--- src/rtl/hourglass_ctrl.sv ---
`default_nettype none
// ============================================================================
// Module      : hourglass_ctrl
// Description : Sequencer for the LED hourglass datapath. It owns the flow
//               direction, the grain count of the draining bulb and the
//               seconds-remaining countdown. It issues one-cycle step/mirror
//               commands to the LED shift logic.
//
// Parameters  : CLK_HZ    - clock cycles per one-second tick
//               C         - grains per bulb (1..8)
//               N         - seconds per grain (C*N <= 127)
//               START_DIR - flow direction after reset (0 = left bulb drains)
//
// Ports       : clk        in   system clock
//               rst        in   asynchronous reset, active-high
//               flip       in   1-cycle pulse, hourglass turned over
//               pause      in   level, freezes timing while high
//               step       out  1-cycle pulse, move one grain in direction dir
//               mirror     out  1-cycle pulse, datapath bit-reverses both bulbs
//               dir        out  current flow direction
//               grains_top out  grains left in the draining bulb (0..C)
//               sec_left   out  seconds until the draining bulb is empty
//               state      out  IDLE=0 RUN=1 HOLD=2 EMPTY=3
//               done       out  1-cycle pulse when RUN drains into EMPTY
//
// Build option: HOURGLASS_AUTOFLIP_EN - when defined, an empty hourglass
//               flips itself over one second after emptying.
//
// Revision    : 1.0 - initial release
// ============================================================================
module hourglass_ctrl #(
  parameter int CLK_HZ    = 100_000_000,
  parameter int C         = 4,
  parameter int N         = 2,
  parameter bit START_DIR = 1'b0
) (
  input  logic       clk,
  input  logic       rst,
  input  logic       flip,
  input  logic       pause,
  output logic       step,
  output logic       mirror,
  output logic       dir,
  output logic [3:0] grains_top,
  output logic [6:0] sec_left,
  output logic [1:0] state,
  output logic       done
);

  // A one-cycle-per-second prescaler still needs at least one bit.
  localparam int PW = (CLK_HZ > 1) ? $clog2(CLK_HZ) : 1;
  localparam int GW = (N > 1) ? $clog2(N) : 1;

  localparam logic [PW-1:0] PRE_MAX = PW'(CLK_HZ - 1);
  localparam logic [GW-1:0] GS_MAX  = GW'(N - 1);
  localparam logic [3:0]    C_G     = 4'(C);
  localparam logic [6:0]    N_S     = 7'(N);
  localparam logic [6:0]    CN_S    = 7'(C * N);

  typedef enum logic [1:0] {
    IDLE  = 2'd0,
    RUN   = 2'd1,
    HOLD  = 2'd2,
    EMPTY = 2'd3
  } state_t;

  state_t          st;
  logic [PW-1:0]   prescaler;
  logic [GW-1:0]   grain_sec;

  logic            pre_end;
  logic [3:0]      g_flip;
  logic [6:0]      sec_flip;
  logic            flip_any;

  assign state    = st;
  assign pre_end  = (prescaler == PRE_MAX);
  // After a flip the former bottom bulb drains; its content is C - grains_top.
  assign g_flip   = C_G - grains_top;
  assign sec_flip = {3'b000, g_flip} * N_S;

`ifdef HOURGLASS_AUTOFLIP_EN
  // The prescaler only advances in EMPTY/RUN, and RUN never reaches here
  // through this term, so the internal flip only fires one second after
  // emptying. An external flip in that window is simply OR'ed in.
  assign flip_any = flip | ((st == EMPTY) & pre_end);
`else
  assign flip_any = flip;
`endif

  always_ff @(posedge clk or posedge rst) begin
    if (rst) begin
      st         <= IDLE;
      dir        <= START_DIR;
      grains_top <= C_G;
      sec_left   <= CN_S;
      prescaler  <= '0;
      grain_sec  <= '0;
      step       <= 1'b0;
      mirror     <= 1'b0;
      done       <= 1'b0;
    end else begin
      step   <= 1'b0;
      mirror <= 1'b0;
      done   <= 1'b0;

      case (st)
        IDLE: begin
          // Counters still hold their reset values, so starting needs no
          // datapath update and no mirror.
          if (flip) begin
            st <= pause ? HOLD : RUN;
          end
        end

        default: begin
          if (flip_any) begin
            // Flip takes priority over a coincident tick: that tick is lost.
            dir        <= ~dir;
            mirror     <= 1'b1;
            grains_top <= g_flip;
            sec_left   <= sec_flip;
            prescaler  <= '0;
            grain_sec  <= '0;
            if (g_flip == 4'd0) begin
              st <= EMPTY;
            end else if (st == HOLD) begin
              st <= HOLD;
            end else begin
              st <= RUN;
            end
          end else if (st == RUN) begin
            if (pause) begin
              st <= HOLD;
            end else if (pre_end) begin
              prescaler <= '0;
              sec_left  <= (sec_left == 7'd0) ? 7'd0 : sec_left - 7'd1;
              if (grain_sec == GS_MAX) begin
                grain_sec  <= '0;
                step       <= 1'b1;
                grains_top <= grains_top - 4'd1;
                if (grains_top == 4'd1) begin
                  st   <= EMPTY;
                  done <= 1'b1;
                end
              end else begin
                grain_sec <= grain_sec + 1'b1;
              end
            end else begin
              prescaler <= prescaler + 1'b1;
            end
          end else if (st == HOLD) begin
            // Prescaler keeps its value so the interrupted second resumes.
            if (!pause) begin
              st <= RUN;
            end
          end else begin
`ifdef HOURGLASS_AUTOFLIP_EN
            prescaler <= prescaler + 1'b1;
`else
            prescaler <= '0;
`endif
          end
        end
      endcase
    end
  end

endmodule
`default_nettype wire

--- config.mk ---
export PLATFORM = ihp-sg13g2
export DESIGN_NAME = hourglass_ctrl
export DESIGN_NICKNAME = d
export VERILOG_FILES = /design/src/rtl/hourglass_ctrl.sv
export SDC_FILE = /design/constraint.sdc
export NUM_CORES = 1
export LEC_CHECK = 0
export BUFFER_PORTS_ARGS = -buffer_cell sg13g2_buf_2
export CAP_MARGIN = 20
export CORE_UTILIZATION = 65
export DETAILED_ROUTE_END_ITERATION = 10
export PLACE_DENSITY = 0.9
export SLEW_MARGIN = 20
export SYNTH_ARGS = -nofsm -noshare
export SYNTH_HDL_FRONTEND = slang
export SYNTH_SLANG_ARGS = --single-unit
--- constraint.sdc ---
create_clock -name clk -period 2.7 [get_ports clk]
set_input_delay 0 -clock clk [delete_from_list [all_inputs] [get_ports clk]]
set_output_delay 0 -clock clk [all_outputs]
set_load 0.02 [all_outputs]
==> run metrics, run 1 <==
Clock transition at path regs=0.05 ns; # DRC=0; minimum clock period=1.56 ns; post-detail-place hpwl=6020 um; per-cell routed wire length=22.3 um; RSZ-0062 raised after global routing=no; Area Growth Syn to Fin=5.67%; Die Area=14700 um^2; fin. max-slew vios=0; die width=121 um; Clock Sink Count=45; Final #Nets=357; post-route ant nets=0; drt total wl=7880 um; DR iter-0 viols=168; WHS Endpoint=prescaler[2]; vias in the first global route=2322; pin count of the biggest net entering global routing=9; setup TNS=0 ns; DR pass1 iterations=4; Worst path top cell family by delay=simple AND/OR/NAND/NOR gates; Slew headroom=84.8%; grt total ovfl=0; FMAX=0.639 GHz; CTS Buf Count=9; root buf cell=buf_4; top_reg_cell synth=dfrbpq_1; routed wl Metal3=3430 um; wire length on Metal4=354 um; Register-to-Register Path Depth=6; Ys Warns=1; final setup fails=0; final non-filler cell area=5110 um^2; most used standard cell by instance count after synthesis=dfrbpq_1; post-synth top area share=45.6%; initial core utilization=67.6%; Req. time, crit path=2.79 ns; Synth top cells by count=dfrbpq_1, nor2_1, o21ai_1; power after layout=1730 uW; Hold Path Depth=4; peak supply drop=4.37 mV; # diodes=0; Leakage Power=0.151 uW; IO Pins=21; Yosys reg bits=45; hold buffers post-CTS=0; worst r2r dst=prescaler[26]; min-delay worst type=primary input to register; Mapped Avg Cell Area=15.3 um^2; final period utilization=58.0%; dominant cell type by area after synthesis=dfrbpq_1; post-CTS setup buffers=0; Crit path buffers/inverters=1; CP Launch Type=register; most used cell, CP=nor4_1; number of max-fanout violations in the final report=0; crit path cell chain=nand4_1, nor4_1, buf_1, nand3_1, nor2b_1, nor4_1; Worst Setup Path Type=register to register; setup slack, reg-to-reg=1.14 ns; Via density=6.66; Worst Path Max Fanout=8; WHS=0.0536 ns; Overall Global Routing Usage=8.05%; H-tree Lvls=3; Max stage delay on crit path=0.34 ns; Critical Path Slowest Stage Cell=nor4_1; top cells by area, synth=dfrbpq_1, nor2_1, nand4_1; synthesized instance count=316; # port buffers=20; Die Y=121 um; crit path capture type=register; Syn Std Cell Area=4830 um^2; DRT Metal2 WL=4100 um; Longest Clk Path Bufs=2; initial antenna violation count=0; Worst-Margin Slew=0.382 ns; share of cells above drive strength 1=9.32%; Row Count=22; hold path startpoint=pause; CORE AREA=7150 um^2; WP data arrival=1.66 ns; total number of vias=2359; Fin Clk Skew=0.00607 ns; RR Startpoint=prescaler[4]; post-cts sizing count=0; status=complete, no violations; worst-skew pair later-pin latency=0.23 ns; maximum capacitance violations=0; placer congestion estimate=0.470; Syn Nets=320; Area after DPL=4960 um^2; CTS tree=done; Distinct cells, synth=30; global-route wire length before repair=13500 um; Power Dens Cells=338 nW/um^2; post-synthesis sequential area ratio=45.6%; Well Taps=0; final hold viol count=0; Crit path depth=6
-- tightest hold or removal path, cell delays in order --
cell and delay, ns:
buf_2 0.09, nor3_1 0.05, a21oi_1 0.05, o21ai_1 0.06
-- flip-flops by register name, summed over array words and instances (netlist names) --
| signal | cells |
|---|---|
| sec_left | 7 |
| grains_top | 4 |
| mirror | 1 |
| done | 1 |
| step | 1 |
| dir | 1 |
| grain_sec | 1 |
| state | 2 |
| prescaler | 27 |
-- metrics by stage --
stage / worst slack [ns] / util (%) / instances
detailed placement: 1.15 / 69.4 / 342
CTS: 1.17 / 71.5 / 354
floorplan: 1.43 / - / 316
global route: 0.968 / 71.5 / 354
global placement: 1.21 / 69.4 / 342
finish: 1.14 / 71.5 / 354
-- report_power, final --
group / switching, uW / internal (uW) / total, uW
clock network: 149 / 126 / 275
logic: 263 / 131 / 395
registers: 49.0 / 1010 / 1060
total: 461 / 1260 / 1730
-- cell families after synthesis --
kind of cell / count (synthesis) / share of synthesized area [%]
AND/OR/NAND/NOR: 162 / 30.9
AO/OA/AOI/OAI: 58 / 11.9
flip-flops: 45 / 45.6
buffers and inverters: 34 / 6.57
XOR/XNOR: 17 / 5.11
-- how the worst max path moves through the flow --
stage | startpoint | end | slack (ns)
4_1_cts | prescaler[4] | prescaler[26] | 1.17
3_5_place_dp | prescaler[4] | prescaler[26] | 1.15
3_3_place_gp | prescaler[4] | prescaler[26] | 1.21
6_report | prescaler[4] | prescaler[26] | 1.14
5_1_grt | prescaler[4] | prescaler[26] | 0.97
2_1_floorplan | prescaler[0] | state[1] | 1.43
-- cell type report --
class	count	area (um^2)
clock buffer	9	131
clock inverter	3	16.3
fill	331	2040
inverter	15	81.6
multi-input combinational	237	2310
sequential	45	2200
timing repair buffer	45	363
-- placed cells by master (no fill, tap or decap), types with 7 or more instances in the layout --
cell type and instances:
nand3_1 24, nand2b_1 7, inv_1 18, nor3_1 13, nand4_1 21, a21oi_1 17, nand2_1 23, xor2_1 10
nor2_1 33, xnor2_1 7, buf_1 25, a22oi_1 8, o21ai_1 25, and2_1 7, dfrbpq_1 45, buf_4 9
buf_2 20
-- layer usage --
metal | global-route usage (%) | vias to the layer above | share of wire, %
Metal5 | 0 | - | 0
Metal4 | 0.129 | 0 | 4.5
Metal3 | 12.2 | 71 | 44
Metal2 | 20.9 | 1069 | 52
Metal1 | - | 1219 | -
Power figures use the tool's default switching activity.
==> run 2: changes to the inputs <==
--- a/config.mk
+++ b/config.mk
@@ -7,9 +7,9 @@
 export LEC_CHECK = 0
 export BUFFER_PORTS_ARGS = -buffer_cell sg13g2_buf_2
 export CAP_MARGIN = 20
-export CORE_UTILIZATION = 65
+export CORE_UTILIZATION = 60
 export DETAILED_ROUTE_END_ITERATION = 10
-export PLACE_DENSITY = 0.9
+export PLACE_DENSITY = 0.84
 export SLEW_MARGIN = 20
 export SYNTH_ARGS = -nofsm -noshare
 export SYNTH_HDL_FRONTEND = slang
==> constraint.sdc (replaced) <==
create_clock -name clk -period 1.5 [get_ports clk]
set_input_delay 0 -clock clk [delete_from_list [all_inputs] [get_ports clk]]
set_output_delay 0 -clock clk [all_outputs]
set_load 0.02 [all_outputs]
==> run metrics, run 2 (synthesis results as in run 1) <==
Power Dens Cells=602 nW/um^2 (was 338 nW/um^2); initial core utilization=62.3% (was 67.6%); Slew headroom=84.9% (was 84.8%); maximum capacitance violations=0 (unchanged); Row Count=23 (was 22); number of max-fanout violations in the final report=0 (unchanged); number of flip-flops under the largest register name=27 (unchanged); drt total wl=8160 um (was 7880 um); Clock transition at path regs=0.05 ns (about the same); die width=125 um (was 121 um); WP data arrival=1.49 ns (was 1.66 ns); CTS tree=done (unchanged); status=complete, no violations (unchanged); final setup fails=0 (unchanged); Flop pwr share=60.8% (was 61.2%); FMAX=0.713 GHz (was 0.639 GHz); CTS Buf Count=9 (unchanged); post-detail-place hpwl=6160 um (was 6020 um); Metal4 Usage GRT=0% (was 0.129%); Overall Global Routing Usage=7.83% (was 8.05%); Clock Sink Count=45 (unchanged); IO Pins=21 (unchanged); min-delay worst type=primary input to register (unchanged); Largest Register=prescaler (unchanged); post-route ant nets=0 (unchanged); placer congestion estimate=0.455 (was 0.470); pin count of the biggest net entering global routing=9 (unchanged); Final #Nets=370 (was 357); DR pass1 iterations=4 (unchanged); CP Launch Type=register (unchanged); total number of vias=2426 (was 2359); Worst Setup Path Type=register to register (unchanged); Longest Clk Path Bufs=2 (unchanged); most common cell after layout, fill and taps aside=dfrbpq_1 (unchanged); most frequent cells in the layout=dfrbpq_1, nor2_1, buf_1 (was dfrbpq_1, nor2_1, o21ai_1, buf_1, nand3_1); crit path capture type=register (unchanged); worst-skew pair later-pin latency=0.23 ns (about the same); Worst-Margin Slew=0.379 ns (was 0.382 ns); Sw Share=26.8% (was 26.7%); Well Taps=0 (unchanged); combinational share of power=23.8% (was 22.9%); H-tree Lvls=3 (unchanged); per-cell routed wire length=22.2 um (was 22.3 um); Leakage Power=0.181 uW (was 0.151 uW); GR Layer Usage Metal2=19.5% (was 20.9%); Req. time, crit path=1.59 ns (was 2.79 ns); # diodes=0 (unchanged); setup TNS=0 ns (unchanged); minimum clock period=1.40 ns (was 1.56 ns); final hold viol count=0 (unchanged); Metal3 Use GR=12.6% (was 12.2%); Cell Int Power=2290 uW (was 1260 uW); Area Growth Syn to Fin=7.81% (was 5.67%); Via density=6.61 (was 6.66); final period utilization=93.6% (was 58.0%); Die Y=125 um (was 121 um); share of cells above drive strength 1=10.4% (was 9.32%); # DRC=0 (unchanged); vias in the first global route=2387 (was 2322); Fin Clk Skew=0.00511 ns (was 0.00607 ns); Finished Core Util=67.1% (was 71.5%); Net Switching=840 uW (was 461 uW); fin. max-slew vios=0 (unchanged); CORE AREA=7760 um^2 (was 7150 um^2); global-route wire length before repair=13900 um (was 13500 um); # port buffers=20 (unchanged); initial antenna violation count=0 (unchanged); DR iter-0 viols=128 (was 168); Worst Path Max Fanout=7 (was 8); root buf cell=buf_4 (unchanged); Clk pwr share=15.4% (was 15.9%); grt total ovfl=0 (unchanged); registers with the most flip-flops=prescaler: 27 flops, sec_left: 7 flops, grains_top: 4 flops (unchanged); Most Crowded Layer GR=Metal2 (unchanged); peak supply drop=9.18 mV (was 4.37 mV); Die Area=15600 um^2 (was 14700 um^2)
[run 2: cell types whose count changed in the layout (fill, tap and decap cells not counted), sizes merged]
| cell | before | now |
|---|---|---|
| buf | 54 | 67 |
[run 2: final timing paths]
check / cells after the start / from / to / slack [ns]
max: 7 / prescaler[2] / state[1] / 0.1
min: 3 / flip / grain_sec / 0.05
max reg2reg: 7 / prescaler[2] / state[1] / 0.1
min reg2reg: 2 / sec_left[6] / sec_left[6] / 0.28
max in group asynchronous: 4 / rst / mirror / 0.96
min in group asynchronous: 2 / rst / grain_sec / 0.11
[run 2: area by class of cell]
class,instances,area (um^2)
Clock inverter,3,16.3
Inverter,15,81.6
Fill cell,387,2550
Sequential cell,45,2200
Timing Repair Buffer,58,466
Clock buffer,9,131
Multi-Input combinational cell,237,2310
[run 2: power groups by stage]
stage	combinational [uW]	sequential [uW]	clock, uW
floorplan	504	1940	0
global placement	723	1920	0
detailed placement	736	1930	0
CTS	741	1900	495
global route	825	1920	550
finish	746	1910	482
[run 2: timing repair]
action / in CTS / in global routing
setup buffers: 0 / 3
hold buffers: 0 / 0
gates resized for setup: 0 / 1
endpoints found under the setup margin: 0 / 6
[run 2: layer usage]
layer   vias to the layer above  wire, um
Metal1                     1245         -
Metal2                     1114      4060
Metal3                       67      3820
Metal4                        0       284
Metal5                        -         0
[run 2: critical path, cell delays in order, from the launching register on]
cell and delay, ns:
dfrbpq_1 0.25, nand4_1 0.19, nor4_2 0.19, buf_2 0.13
nand4_1 0.08, buf_1 0.14, or2_1 0.13, a221oi_1 0.15
[run 2: per-stage QoR]
stage	hold WS, ns	setup WS (ns)	instances	power (uW)	cell area (um^2)
after floorplan	0.139	0.226	316	2440	4830
after global placement	0.242	0.182	352	2640	5040
after detailed placement	0.243	0.122	352	2660	5040
after CTS	0.0377	0.107	364	3140	5190
after global routing	0.0281	-0.00432	367	3290	5210
final	0.0490	0.0966	367	3130	5210
==> run 3: changes to the inputs <==
==> constraint.sdc (replaced) <==
create_clock -name clk -period 1.5 [get_ports clk]
set_input_delay 0.3 -clock clk [delete_from_list [all_inputs] [get_ports clk]]
set_output_delay 0.3 -clock clk [all_outputs]
set_load 0.02 [all_outputs]
==> run metrics, run 3 (synthesis results as in run 1) <==
Row Count=23 (unchanged); Worst Setup Path Type=register to register (unchanged); Flop pwr share=60.2% (was 60.8%); number of flip-flops under the largest register name=27 (unchanged); Die Area=15600 um^2 (unchanged); RSZ-0062 raised after global routing=no; CTS Buf Count=9 (unchanged); most frequent cells in the layout=dfrbpq_1, nor2_1, buf_1 (unchanged); hold buffers post-CTS=0 (unchanged); Req. time, crit path=1.61 ns (was 1.59 ns); min-delay worst type=register to register (was primary input to register); Net Switching=841 uW (was 840 uW); Clk pwr share=15.7% (was 15.4%); vias in the first global route=2359 (was 2387); H-tree Lvls=3 (unchanged); Clock transition at path regs=0.05 ns (about the same); CORE AREA=7760 um^2 (unchanged); drt total wl=8320 um (was 8160 um); power after layout=3160 uW (was 3130 uW); IO Pins=21 (unchanged); initial core utilization=62.3% (unchanged); post-detail-place hpwl=6450 um (was 6160 um); Well Taps=0 (unchanged); post-route ant nets=0 (unchanged); final setup fails=0 (unchanged); DR iter-0 viols=120 (was 128); # DRC=0 (unchanged); dpl cells=354 (was 352); final non-filler cell area=5250 um^2 (was 5210 um^2); status=complete, no violations (unchanged); Final #Nets=371 (was 370); Cell Int Power=2310 uW (was 2290 uW); root buf cell=buf_4 (unchanged); die width=125 um (unchanged); crit path launch=prescaler[2] (unchanged); Worst-Margin Slew=0.402 ns (was 0.379 ns); RR Startpoint=prescaler[2] (unchanged); setup TNS=0 ns (unchanged); Leakage Power=0.180 uW (was 0.181 uW); Sw Share=26.7% (was 26.8%); Fin Clk Skew=0.00738 ns (was 0.00511 ns); routed wl Metal3=3720 um (was 3820 um); share of cells above drive strength 1=11.4% (was 10.4%); final period utilization=92.6% (was 93.6%); placer congestion estimate=0.455 (about the same); non-filler instance count after layout=368 (was 367); Longest Clk Path Bufs=2 (unchanged); maximum capacitance violations=0 (unchanged); Clock Sink Count=45 (unchanged); worst-skew pair later-pin latency=0.23 ns (about the same); most common cell after layout, fill and taps aside=dfrbpq_1 (unchanged); pin count of the biggest net entering global routing=9 (unchanged); peak supply drop=6.05 mV (was 9.18 mV); Power Dens Cells=601 nW/um^2 (was 602 nW/um^2); initial antenna violation count=0 (unchanged); WP data arrival=1.50 ns (was 1.49 ns); minimum clock period=1.39 ns (was 1.40 ns); # diodes=0 (unchanged); combinational share of power=24.1% (was 23.8%); FMAX=0.720 GHz (was 0.713 GHz); Finished Core Util=67.6% (was 67.1%); per-cell routed wire length=22.6 um (was 22.2 um); Slew headroom=84.0% (was 84.9%); # port buffers=20 (unchanged); fin. max-slew vios=0 (unchanged); Largest Register=prescaler (unchanged); DR pass1 iterations=4 (unchanged); CTS tree=done (unchanged); CP Launch Type=register (unchanged); Multi-input gate area=2310 um^2 (unchanged); # fillers=391 (was 387); DRT Metal2 WL=4390 um (was 4060 um); Worst Path Max Fanout=8 (was 7); registers with the most flip-flops=prescaler: 27 flops, sec_left: 7 flops, grains_top: 4 flops (unchanged); total number of vias=2435 (was 2426); number of max-fanout violations in the final report=0 (unchanged); Die Y=125 um (unchanged); hold path startpoint=dir (was flip); global-route wire length before repair=13800 um (was 13900 um); wire length on Metal4=217 um (was 284 um); register area=2200 um^2 (unchanged); grt total ovfl=0 (unchanged); final hold viol count=0 (unchanged); crit path capture type=register (unchanged); Area after DPL=5080 um^2 (was 5040 um^2); Area Growth Syn to Fin=8.56% (was 7.81%); Overall Global Routing Usage=7.85% (was 7.83%); Via density=6.62 (was 6.61)
run 3: timing repair:
| action | 4_1_cts | 5_1_grt |
|---|---|---|
| resized for setup | 0 | 1 |
| setup buffers | 0 | 2 |
| endpoints found under the setup margin | 0 | 10 |
| hold endpoints to repair | 0 | 0 |
run 3: layer usage:
layer / global-route usage, % / vias up / part of all wire [%]
Metal4: 0 / 0 / 2.6
Metal3: 12.0 / 62 / 45
Metal2: 20.5 / 1126 / 53
Metal1: - / 1247 / -
Metal5: 0 / - / 0
run 3: worst paths after layout:
kind	to	slack, ns	depth (start not counted)
max reg2reg	prescaler[13]	0.11	7
min	dir	0.29	1
max in group asynchronous	prescaler[12]	0.76	4
min in group asynchronous	sec_left[3]	0.40	2
min reg2reg	dir	0.29	1
max	prescaler[13]	0.11	7
run 3: critical path, stage by stage, from the launching register on:
cell      delay, ns
dfrbpq_1       0.24
nand4_1        0.19
nor4_2         0.24
nand4_1        0.18
buf_4          0.12
buf_1          0.14
nand4_1        0.08
nand3_1        0.08
run 3: through the flow:
| step | worst slack, ns | hold slack (ns) |
|---|---|---|
| after detailed placement | 0.0852 | 0.282 |
| final | 0.110 | 0.293 |
| after global placement | 0.125 | 0.268 |
| after floorplan | 0.207 | 0.285 |
| after CTS | 0.0840 | 0.295 |
| after global routing | 0.00553 | 0.318 |
run 3: cell type report:
cell class | count | area share, %
inverters | 15 | 1.56
clock buffers | 9 | 2.49
repair buffers | 59 | 9.58
flip-flops and latches | 45 | 42.0
clock inverters | 3 | 0.311
multi-input cells | 237 | 44.1
run 3: power by group through the flow:
| stage | logic [uW] | clock network, uW | registers (uW) |
|---|---|---|---|
| after floorplan | 504 | 0 | 1940 |
| after global placement | 741 | 0 | 1910 |
| after detailed placement | 761 | 0 | 1920 |
| after CTS | 763 | 507 | 1900 |
| after global routing | 851 | 558 | 1910 |
| final | 761 | 494 | 1900 |
